`src/rtl/gpioemu_master.sv`:
```
// gpioemu_master
//
// Hardware bus initiator for the gpioemu multiplier peripheral. For every
// accepted command it runs the same register sequence a software driver
// would: write A to 0x108, write B to 0x110, poll the busy register 0x128
// until bit 0 reads clear, then read W (0x118) and L (0x120) and present
// them on a valid/ready result handshake.
//
// Every bus transaction is SETUP (1 cycle, strobes low) -> STROBE
// (STROBE_LEN cycles, srd or swr high) -> HOLD (1 cycle, strobes low).
// Read data is captured on the clock edge that ends HOLD.
//
// Optional feature macro: GPIOEMU_MASTER_TIMEOUT_EN
//   defined   : a poll counter limits busy polls to POLL_MAX; on expiry the
//               master skips the W/L reads and completes with res_err=1.
//   undefined : the master polls forever, res_err is tied low.
//
// Parameters:
//   STROBE_LEN  cycles a strobe is held high (>=1)
//   POLL_GAP    idle cycles between consecutive busy polls (>=0)
//   POLL_MAX    busy polls allowed per command (timeout build only)
//
// Ports:
//   clk, reset             clock (rising edge), async active-high reset
//   cmd_valid/cmd_ready    command handshake, cmd_a/cmd_b 24-bit operands
//   res_valid/res_ready    result handshake, res_w/res_l/res_err payload
//   saddress, srd, swr     peripheral address and strobes
//   sdata_out              write data to the peripheral
//   sdata_in               read data from the peripheral

module gpioemu_master #(
  parameter int STROBE_LEN = 1,
  parameter int POLL_GAP   = 2,
  parameter int POLL_MAX   = 255
) (
  input  logic        clk,
  input  logic        reset,
  input  logic        cmd_valid,
  output logic        cmd_ready,
  input  logic [23:0] cmd_a,
  input  logic [23:0] cmd_b,
  output logic        res_valid,
  input  logic        res_ready,
  output logic [31:0] res_w,
  output logic [31:0] res_l,
  output logic        res_err,
  output logic [15:0] saddress,
  output logic        srd,
  output logic        swr,
  output logic [31:0] sdata_out,
  input  logic [31:0] sdata_in
);

  // Parameter sanity, caught at elaboration.
  if (STROBE_LEN < 1 || POLL_GAP < 0 || POLL_MAX < 1) begin : g_bad_param
    $error("gpioemu_master: STROBE_LEN>=1, POLL_GAP>=0, POLL_MAX>=1 required");
  end

  localparam logic [15:0] ADDR_A    = 16'h0108;
  localparam logic [15:0] ADDR_B    = 16'h0110;
  localparam logic [15:0] ADDR_W    = 16'h0118;
  localparam logic [15:0] ADDR_L    = 16'h0120;
  localparam logic [15:0] ADDR_BUSY = 16'h0128;

  // One shared down-counter serves both the strobe phase and the poll gap;
  // size it for whichever is longer.
  localparam int CNT_MAX = (STROBE_LEN > POLL_GAP) ? STROBE_LEN : POLL_GAP;
  localparam int CW      = (CNT_MAX > 1) ? $clog2(CNT_MAX) : 1;
  localparam logic [CW-1:0] STB_LAST = CW'(STROBE_LEN - 1);
  localparam logic [CW-1:0] GAP_LAST = CW'((POLL_GAP > 0) ? POLL_GAP - 1 : 0);

  typedef enum logic [2:0] {
    IDLE, WR_A, WR_B, POLL, GAP, RD_W, RD_L, DONE
  } state_t;

  typedef enum logic [1:0] {
    PH_SETUP, PH_STROBE, PH_HOLD
  } phase_t;

  state_t        state;
  phase_t        phase;
  logic [CW-1:0] cnt;
  logic [23:0]   b_q;     // A goes out at accept time, only B needs keeping

`ifdef GPIOEMU_MASTER_TIMEOUT_EN
  localparam int PCW = ($clog2(POLL_MAX + 1) > 8) ? $clog2(POLL_MAX + 1) : 8;
  localparam logic [PCW-1:0] POLL_LAST = PCW'(POLL_MAX - 1);
  logic [PCW-1:0] poll_cnt;   // polls completed for the current command
  logic           err_q;
  assign res_err = err_q;
`else
  assign res_err = 1'b0;
`endif

  // Both handshake flags are pure state decodes; cmd_ready is also gated by
  // reset so it stays low while reset is asserted.
  assign cmd_ready = (state == IDLE) && !reset;
  assign res_valid = (state == DONE);

  always_ff @(posedge clk or posedge reset) begin
    if (reset) begin
      state     <= IDLE;
      phase     <= PH_SETUP;
      cnt       <= '0;
      b_q       <= '0;
      saddress  <= '0;
      sdata_out <= '0;
      srd       <= 1'b0;
      swr       <= 1'b0;
      res_w     <= '0;
      res_l     <= '0;
`ifdef GPIOEMU_MASTER_TIMEOUT_EN
      poll_cnt  <= '0;
      err_q     <= 1'b0;
`endif
    end else begin
      case (state)
        IDLE: begin
          if (cmd_valid) begin
            // The accept edge already sets up the WR_A transaction, so
            // SETUP of WR_A is the first cycle after acceptance.
            b_q       <= cmd_b;
            res_w     <= '0;
            res_l     <= '0;
            saddress  <= ADDR_A;
            sdata_out <= {8'h00, cmd_a};
            phase     <= PH_SETUP;
            state     <= WR_A;
`ifdef GPIOEMU_MASTER_TIMEOUT_EN
            poll_cnt  <= '0;
            err_q     <= 1'b0;
`endif
          end
        end

        GAP: begin
          // Address stays on 0x128 during the gap; the next poll starts
          // directly in SETUP.
          if (cnt == GAP_LAST) begin
            cnt   <= '0;
            phase <= PH_SETUP;
            state <= POLL;
          end else begin
            cnt <= cnt + 1'b1;
          end
        end

        DONE: begin
          if (res_ready) state <= IDLE;
        end

        default: begin
          // WR_A, WR_B, POLL, RD_W, RD_L: one bus transaction each.
          case (phase)
            PH_SETUP: begin
              cnt   <= '0;
              phase <= PH_STROBE;
              if (state == WR_A || state == WR_B) swr <= 1'b1;
              else                                srd <= 1'b1;
            end

            PH_STROBE: begin
              if (cnt == STB_LAST) begin
                srd   <= 1'b0;
                swr   <= 1'b0;
                phase <= PH_HOLD;
              end else begin
                cnt <= cnt + 1'b1;
              end
            end

            PH_HOLD: begin
              // End of transaction: capture read data and set up the
              // next transaction's address/data for its SETUP cycle.
              phase <= PH_SETUP;
              case (state)
                WR_A: begin
                  state     <= WR_B;
                  saddress  <= ADDR_B;
                  sdata_out <= {8'h00, b_q};
                end
                WR_B: begin
                  state     <= POLL;
                  saddress  <= ADDR_BUSY;
                  sdata_out <= '0;
                end
                POLL: begin
`ifdef GPIOEMU_MASTER_TIMEOUT_EN
                  poll_cnt <= poll_cnt + 1'b1;
`endif
                  // Only bit 0 of the busy word carries status.
                  if (!sdata_in[0]) begin
                    state    <= RD_W;
                    saddress <= ADDR_W;
                  end
`ifdef GPIOEMU_MASTER_TIMEOUT_EN
                  else if (poll_cnt == POLL_LAST) begin
                    // Still busy after the last allowed poll: give up
                    // without reading W/L (they stay cleared).
                    err_q <= 1'b1;
                    state <= DONE;
                  end
`endif
                  else if (POLL_GAP == 0) begin
                    state <= POLL;
                  end else begin
                    cnt   <= '0;
                    state <= GAP;
                  end
                end
                RD_W: begin
                  res_w    <= sdata_in;
                  state    <= RD_L;
                  saddress <= ADDR_L;
                end
                RD_L: begin
                  res_l <= sdata_in;
                  state <= DONE;
                end
                default: state <= IDLE;
              endcase
            end

            default: phase <= PH_SETUP;
          endcase
        end
      endcase
    end
  end

endmodule

```
`config.mk`:
```
export PLATFORM = asap7
export DESIGN_NAME = gpioemu_master
export DESIGN_NICKNAME = d
export VERILOG_FILES = /design/src/rtl/gpioemu_master.sv
export SDC_FILE = /design/constraint.sdc
export NUM_CORES = 1
export LEC_CHECK = 0
export BUFFER_PORTS_ARGS = -buffer_cell BUFx2_ASAP7_75t_R
export CAP_MARGIN = 5
export CORE_MARGIN = 1
export CORE_UTILIZATION = 49
export CORNER = BC
export DETAILED_ROUTE_END_ITERATION = 10
export GPL_ROUTABILITY_DRIVEN = 1
export MAX_ROUTING_LAYER = M5
export PLACE_DENSITY_LB_ADDON = 0.12
export SLEW_MARGIN = 20
export SYNTH_ARGS = -nofsm -noshare
export SYNTH_HDL_FRONTEND = slang
export SYNTH_SLANG_ARGS = --single-unit
```
`constraint.sdc`:
```
# times in ps, capacitances in fF
create_clock -name clk -period 340 [get_ports clk]
set_input_delay 34 -clock clk [delete_from_list [all_inputs] [get_ports clk]]
set_output_delay 34 -clock clk [all_outputs]
set_load 10 [all_outputs]
```
==> metrics.cfg, run 1 <==
[outcome]
outcome = complete, no violations

[setup_path]
crit_fanout = 57
cp-start-kind = register
critPathSlowestCell = DFFASRHQNx1
critPathTopFamily = buffers and inverters
cp_data_required_time_ps = 306
cp_cell_sequence = BUFx6f -> OR3x1 -> INVx1 -> BUFx2
worstPathArrival_ps = 255
critical_path_class = reg -> out
crit_path_max_incr_delay_ps = 71
crit_path_end_kind = output pin
path_buf_inv = 3

[power_and_ir_drop]
intPower_w = 0.001667
ir_worst_vdd_mv = 7.469
cellLeakagePower_nw = 60.72
p_seq_share_pct = 27.5
swShare_pct = 46.98
p_switching_w = 0.001477
comb_power_share_pct = 52.5
clock_power_share_pct = 20.0
powerDensity_nw_per_um2 = 25410

[synth]
synth_area_leaders = DFFASRHQNx1, AND4x1, AO21x1
synth_ff_type = DFFASRHQNx1
synth_seq_area_share_pct = 49.31
yosysTopAreaCellShare_pct = 49.31
synth_cells = 691
synth_area_leader_cell = DFFASRHQNx1
yosysWarnings = 1
async_flop_share_pct = 100.0
netlist_area_um2 = 95.32
syn_area_per_cell_um2 = 0.1380
synth_seq_cells = 124
synthDistinctLibCells = 30

[die]
rows = 51
fp.coreArea_um2 = 191.1
initial_core_util_pct = 49.88
pin_count = 201
die-area_um2 = 254.3
die_x_um = 15.95
die_y_um = 15.95

[route]
wl_m2_um = 766
wl_m3_um = 1007
wl_per_cell_um = 1.795
dr_wl_m4_um = 210
routed_via_density = 6.361
via_count = 7404
drt_pass1_iterations = 4
drt_iter0_markers = 210
finalWirelength_um = 2089
route.detailed.drc = 0
postRouteAntennaNets = 0
top_layer = M5

[placed_design]
port_buffers = 179
gp_congestion = 0.5885
post-place-ws_ps = 94.45
dp_hpwl_um = 1477
dpl_cell_area_um2 = 112.4

[timing]
finalCritPeriodShare_pct = 84.85
timing.fmax_mhz = 3466
slew_headroom_pct = 50.36
slew_violations = 0
finalSetupViolCount = 0
worst_pin_slew_ps = 158.8
clock_skew_ps = 3.645
final.setup.tns_ps = 0
fin_crit_ps = 288.5
rsz0062_at_grt = no
fin_ws_ps = 51.49
hold_viol = 0

[global_routing]
grt_max_degree = 76
gr-total-overflow = 0
grt_pass1_wl_um = 3306
grt.total_usage_pct = 13.15
first_global_vias = 6999

[clock_network]
cts_made_buffers = 17
insertion_delay_ps = 61
cts_tree = built
clkTransAtPathRegs_ps = 11
clock_sinks = 124
cts_root_buf = BUFx4
clockBufferDepth = 2
postCtsSetupBuffers = 0
htreeDepth = 4

[finish]
final_nets = 1133
fin_area_um2 = 123.7
syn2layout_area_growth_pct = 29.80
final-seq-area_um2 = 47.01
nFillCells = 1105
layout-drive-gt1-share_pct = 33.71
multiInputGateArea_um2 = 35.59
final_util_pct = 64.74
antenna_cells = 0

[min_path]
min_path_type = in -> async

[run]
maxCapViolations = 0

-- layout make-up --
class	instances	area share [%]
flip-flops and latches	124	37.99
repair buffers	276	16.63
clock inverters	10	0.7424
well taps	102	2.404
clock buffers	22	3.571
tie cells	145	5.126
inverters	134	4.773
multi-input cells	351	28.77
-- through the flow --
stage / std cells / hold WS, ps / total power, W
detailed placement: 1050 / 38.31 / 0.002504
CTS: 1164 / 4.561 / 0.003152
global route: 1164 / 4.075 / 0.003240
global placement: 1050 / 37.95 / 0.002498
floorplan: 834 / 36.89 / 0.002338
finish: 1164 / 5.535 / 0.003144
-- sequential cells by signal (all words and copies together), names as in the netlist --
| name | flops |
|---|---|
| b_q | 24 |
| phase | 2 |
| res_w | 32 |
| cnt | 1 |
| srd | 1 |
| state | 3 |
| sdata_out | 24 |
| swr | 1 |
| saddress | 4 |
| res_l | 32 |
-- power groups by stage --
stage	clock network, W	logic (W)	registers, W
floorplan	0	0.00149	0.000848
global placement	0	0.00162	0.000875
detailed placement	0	0.00163	0.000874
CTS	0.000634	0.00165	0.000865
global route	0.000653	0.00171	0.000874
finish	0.000628	0.00165	0.000864
-- cell families after synthesis --
logic type	synth area share, %
buffers and inverters	13.26
AND/OR/NAND/NOR	18.77
AO/OA/AOI/OAI	18.38
flip-flops	49.31
other	0.09177
XOR/XNOR	0.1835
-- layer usage --
layer	up-vias	global-route usage, %
M1	2861	-
M2	3969	22.53
M3	456	20.22
M4	118	3.708
M5	0	3.129
M6	0	-
M7	-	-
-- layout by cell type (no fill, tap or decap), types with 8 or more instances in the layout --
master,Yosys,layout
TIEHIx1,1,124
OR5x1,32,32
BUFx2,56,261
INVx1,133,132
NAND2x1,56,56
BUFx10,0,16
OA21x2,29,29
BUFx3,14,11
AND4x1,59,59
OAI21x1,32,32
TIELOx1,1,21
DFFASRHQNx1,124,124
AOI21x1,26,26
AND2x2,8,8
AO21x1,67,67
-- timing repair --
action	4_1_cts	5_1_grt
hold buffers	82	0
endpoints found under the hold margin	106	0
gates resized for setup	0	0
-- Yosys cell counts (10+ instances only) --
master	number
INVx1	133
DFFASRHQNx1	124
AO21x1	67
AND4x1	59
BUFx2	56
NAND2x1	56
OAI21x1	32
OR5x1	32
OA21x2	29
AOI21x1	26
BUFx3	14
BUFx6f	10
-- tightest hold or removal path: cells and delay by family --
| family | cells | cell delay, ps |
|---|---|---|
| buffers and inverters | 4 | 52 |
-- path summary, 6_finish.rpt --
path	start	end	slack (ps)	cells after the start
max	state[2]	res_valid	51	4
min	reset	sdata_out[12]	6	4
max reg2reg	state[2]	res_l[13]	82	5
min reg2reg	res_l[25]	res_l[25]	38	1
max in group asynchronous	reset	srd	240	5
min in group clk	sdata_in[0]	res_w[0]	6	3
(Power assumes the default switching activity.)
==> run 2: changes to the inputs <==
clock period = 260 ps   (was 340 ps; I/O delays follow)
==> metrics.cfg, run 2 (same netlist as run 1, synthesis figures left out) <==
[route]
postRouteAntennaNets = 0  ; unchanged
drt_iter0_markers = 238  ; +13%
dr_wl_m4_um = 205  ; -2.4%
wl_per_cell_um = 1.787  ; -0.41%
wl_m2_um = 786  ; +2.6%
routed_via_density = 6.330  ; -0.48%
route.detailed.drc = 0  ; unchanged
drt_pass1_iterations = 4  ; unchanged
wl_m3_um = 1066  ; +5.9%
finalWirelength_um = 2177  ; +4.2%
via_count = 7710  ; +4.1%

[power_and_ir_drop]
total_power_w = 0.004193  ; +33%
intPower_w = 0.002280  ; +37%
comb_power_share_pct = 53.1  ; +0.6 points
swShare_pct = 45.62  ; -1.4 points
powerDensity_nw_per_um2 = 32730  ; +29%
ir_worst_vdd_mv = 8.349  ; +12%
p_switching_w = 0.001913  ; +29%
p_seq_share_pct = 26.7  ; -0.8 points
cellLeakagePower_nw = 63.71  ; +4.9%
clock_power_share_pct = 20.2  ; +0.2 points

[setup_path]
crit_fanout = 10  ; -82%
crit_path_end_kind = output pin
ff2ff_path_depth = 6  ; +1
worstPathArrival_ps = 220  ; -35 ps
r2r-end = sdata_out[18]
rrSetupSlack_ps = 49  ; -33 ps
critical_path_class = reg -> out
cp-start-kind = register
timing.rr.start = state[1]
cp_data_required_time_ps = 234  ; -72 ps

[die]
pin_count = 201  ; unchanged
initial_core_util_pct = 49.88  ; unchanged
die_x_um = 15.95  ; unchanged
rows = 51  ; unchanged
die-area_um2 = 254.3  ; unchanged
fp.coreArea_um2 = 191.1  ; unchanged
die_y_um = 15.95  ; unchanged

[clock_network]
htreeDepth = 4  ; unchanged
cts_made_buffers = 17  ; unchanged
clkTransAtPathRegs_ps = 10  ; about the same
insertion_delay_ps = 61  ; about the same
clock_sinks = 124  ; unchanged
cts-resized-gates = 0  ; unchanged
cts_root_buf = BUFx4
cts_tree = built
clockBufferDepth = 2  ; unchanged

[global_routing]
first_global_vias = 7287  ; +4.1%
grt_pass1_wl_um = 3424  ; +3.6%
gr-total-overflow = 0  ; unchanged
grt.total_usage_pct = 13.56  ; +0.42 points
grt_max_degree = 51  ; -33%

[min_path]
hold_depth = 4
whs_endpoint = sdata_out[0]
min-delay-start = cmd_a[0]
min_path_type = in -> reg

[finish]
final_cell_mix = BUFx2, INVx1, DFFASRHQNx1, TIEHIx1, AO21x1
syn2layout_area_growth_pct = 34.37
layout-drive-gt1-share_pct = 36.92  ; +3.2 points
mostFrequentLayoutCell = BUFx2
final_cells = 1218  ; +4.6%
top_regs = res_l (32), res_w (32)
final_nets = 1189  ; +4.9%
antenna_cells = 0  ; unchanged

[timing]
hold_viol = 0  ; unchanged
timing.fmax_mhz = 4068
fin_crit_ps = 245.8
final.setup.tns_ps = 0  ; unchanged
slew_headroom_pct = 63.63  ; +13 points
slew_violations = 0  ; unchanged
finalSetupViolCount = 0  ; unchanged
worst_pin_slew_ps = 116.4  ; -42.46 ps
clock_skew_ps = 3.624  ; -0.02135 ps
rsz0062_at_grt = no
finalCritPeriodShare_pct = 94.55

[run]
maxCapViolations = 0  ; unchanged

[placed_design]
gp_congestion = 0.5802  ; -1.4%
dp.cells = 1055  ; +0.48%
port_buffers = 179  ; unchanged
dp_hpwl_um = 1484  ; +0.49%

[outcome]
outcome = complete, no violations

-- run 2: layout make-up --
cell class	count	area [µm²]
fill	1087	63.01
sequential	124	47.01
multi-input combinational	351	35.59
timing repair buffer	332	24.79
tie	145	6.342
inverter	134	5.905
clock buffer	27	5.249
tap	102	2.974
clock inverter	3	0.2333
-- run 2: power by group through the flow --
stage	clock, W	sequential [W]	combinational, W
finish	0.000846	0.00112	0.00223
global route	0.000874	0.00113	0.00231
CTS	0.000854	0.00112	0.00221
detailed placement	0	0.00115	0.00215
global placement	0	0.00115	0.00214
floorplan	0	0.00111	0.00195
-- run 2: worst max-delay path by stage --
stage	from	to	slack, ps	cells after the start
detailed placement	state[0]	res_w[23]	45	5
global route	state[1]	cmd_ready	8	4
CTS	state[1]	res_valid	4	4
finish	state[1]	res_valid	14	4
global placement	state[0]	res_w[20]	49	5
floorplan	reset	cmd_ready	26	2
-- run 2: metrics by stage --
stage / instance area [µm²] / setup WS (ps) / util [%] / hold WS, ps
floorplan: 101.6 / 25.62 / - / 30.88
global route: 128.1 / 7.524 / 67.03 / 0.08205
detailed placement: 112.8 / 45.10 / 59.05 / 38.11
global placement: 112.8 / 48.53 / 59.05 / 37.75
finish: 128.1 / 14.16 / 67.03 / 1.890
CTS: 126.2 / 3.898 / 66.03 / 0.02891
-- run 2: worst max-delay path, cell delays in order (launching register included) --
cell and delay [ps]:
DFFASRHQNx1 58, BUFx3 29, OR3x1 28, INVx1 13, BUFx2 28
-- run 2: metal layers --
layer / vias up / track usage, % / part of all wire [%]
M6: 0 / - / 0
M7: - / - / 0
M3: 497 / 21.01 / 49
M1: 2971 / - / -
M2: 4131 / 23.25 / 36
M5: 0 / 3.424 / 5.5
M4: 111 / 3.455 / 9.4
-- run 2: timing repair --
action	in CTS	in global routing
hold buffers	104	25
endpoints found under the hold margin	134	25
endpoints found under the setup margin	1	1
setup buffers	3	1
==> run 3: changes to the inputs <==
CAP_MARGIN = 15   (was 5)
CORE_UTILIZATION = 50   (was 49)
CTS_BUF_LIST = BUFx8_ASAP7_75t_R   (was not set)
==> metrics.cfg, run 3 (same netlist as run 1, synthesis figures left out) <==
[placed_design]
dp_hpwl_um = 1535  ; +3.5%
port_buffers = 179  ; unchanged
dp.cells = 1054  ; -0.095%
gp_congestion = 0.6086  ; +4.9%

[setup_path]
crit_path_end_kind = output pin
cp-start-kind = register
cp_data_required_time_ps = 234  ; about the same
critical_path_class = reg -> out
ff2ff_path_depth = 5  ; -1
worstPathArrival_ps = 224  ; +4 ps
crit_fanout = 51  ; +41
r2r-end = phase[1]
rrSetupSlack_ps = 45  ; -4 ps
timing.rr.start = state[1]

[min_path]
hold_depth = 3  ; -1
min_path_type = in -> reg
whs_endpoint = res_w[8]
min-delay-start = sdata_in[8]

[die]
pin_count = 201  ; unchanged
die-area_um2 = 249.9  ; -1.7%
rows = 50  ; -2.0%
die_x_um = 15.81  ; -0.88%
die_y_um = 15.81  ; -0.88%
fp.coreArea_um2 = 185.9  ; -2.7%
initial_core_util_pct = 51.28  ; +1.4 points

[timing]
fin_crit_ps = 249.8  ; +3.940 ps
slew_violations = 0  ; unchanged
slew_headroom_pct = 45.20  ; -18 points
worst_pin_slew_ps = 175.4  ; +58.98 ps
finalCritPeriodShare_pct = 96.07  ; +1.5 points
clock_skew_ps = 2.957  ; -0.6661 ps
finalSetupViolCount = 0  ; unchanged
rsz0062_at_grt = no
timing.fmax_mhz = 4004  ; -1.6%
hold_viol = 0  ; unchanged
final.setup.tns_ps = 0  ; unchanged

[finish]
mostFrequentLayoutCell = BUFx2
final_cells = 1110  ; -8.9%
top_regs = res_l (32), res_w (32)
nFillCells = 1057  ; -2.8%
final_cell_mix = BUFx2, INVx1, DFFASRHQNx1, TIEHIx1, AO21x1
multiInputGateArea_um2 = 35.59  ; unchanged
final-seq-area_um2 = 47.01  ; unchanged
syn2layout_area_growth_pct = 24.82
antenna_cells = 0  ; unchanged
layout-drive-gt1-share_pct = 30.10  ; -6.8 points
final_nets = 1081  ; -9.1%

[global_routing]
grt_pass1_wl_um = 3386  ; -1.1%
gr-total-overflow = 0  ; unchanged
use_m4_pct = 3.450  ; -0.0049 points
use_m3_pct = 20.46  ; -0.56 points
top_usage_layer = M2
grt_max_degree = 64  ; +25%
first_global_vias = 6808  ; -6.6%
grt.total_usage_pct = 13.65  ; +0.084 points
grt_use_m2_pct = 24.06  ; +0.81 points

[power_and_ir_drop]
cellLeakagePower_nw = 57.61  ; -9.6%
total_power_w = 0.003940  ; -6.0%
powerDensity_nw_per_um2 = 33120  ; +1.2%
ir_worst_vdd_mv = 11.35  ; +36%

[clock_network]
htreeDepth = 4  ; unchanged
cts_made_buffers = 17  ; unchanged
cts_root_buf = BUFx8
cts-resized-gates = 0  ; unchanged
cts_tree = built
insertion_delay_ps = 47  ; -14 ps
clkTransAtPathRegs_ps = 12  ; +2 ps
clock_sinks = 124  ; unchanged
clockBufferDepth = 2  ; unchanged

[run]
maxCapViolations = 0  ; unchanged

[outcome]
outcome = complete, no violations

[route]
via_count = 7309  ; -5.2%
drt_pass1_iterations = 4  ; unchanged
postRouteAntennaNets = 0  ; unchanged
route.detailed.drc = 0  ; unchanged
wl_per_cell_um = 1.896  ; +6.1%
routed_via_density = 6.585  ; +4.0%
finalWirelength_um = 2105  ; -3.3%
drt_iter0_markers = 201  ; -16%

==> run 3: cell types whose count changed in the layout (fill, tap and decap cells not counted) <==
cell / change
BUFx10: -16
BUFx12: -4
BUFx2: -106
BUFx3: -5
BUFx4: -1
BUFx6f: +2
BUFx8: +14
INVx1: +2
INVx2: +3
INVx3: +2
INVx4: +2
INVx5: +1
==> run 3: layout make-up <==
class	instances	share of cell area, %
well taps	100	2.451
flip-flops and latches	124	39.51
clock buffers	19	2.794
multi-input cells	351	29.91
repair buffers	224	14.28
tie cells	145	5.330
inverters	134	4.963
clock inverters	13	0.7720
==> run 3: routing by layer <==
metal  wire length, µm  share of wire [%]
M5                 107                5.1
M4                 223                 11
M3                1007                 48
M2                 767                 36
M7                   0                  0
M6                   0                  0
==> run 3: how the worst max path moves through the flow <==
stage / startpoint / end / slack, ps / depth (start not counted)
2_1_floorplan: reset / cmd_ready / 26 / 2
3_3_place_gp: state[1] / state[2] / 54 / 5
3_5_place_dp: state[1] / saddress[4] / 52 / 5
4_1_cts: state[1] / res_valid / 12 / 4
5_1_grt: state[1] / res_valid / 3 / 4
6_report: state[1] / res_valid / 10 / 4
==> run 3: what timing repair did <==
item	4_1_cts	5_1_grt
setup buffers	0	0
hold buffers	24	0
hold endpoints to repair	24	0
==> run 3: where the power goes <==
part	internal [W]	switching (W)
Clock	0.000350	0.000292
Sequential	0.000950	0.000182
Combinational	0.000733	0.00143
Total	0.00203	0.00191
==> run 3: worst max-delay path, stage by stage (launching register included) <==
cell and delay (ps):
DFFASRHQNx1 61, BUFx6f 29, OR3x1 32, INVx1 15, BUFx2 29
==> run 3: through the flow <==
stage                     cell area (µm²)  utilization, %  worst slack [ps]  hold slack [ps]
after floorplan                     101.6               -             25.62            30.88
after global placement              113.0           60.78             54.36            38.01
after detailed placement            113.0           60.78             52.17            38.12
after CTS                           119.0           64.01             11.53           0.6874
after global routing                119.0           64.01             2.699          0.08096
final                               119.0           64.01             10.22            1.441
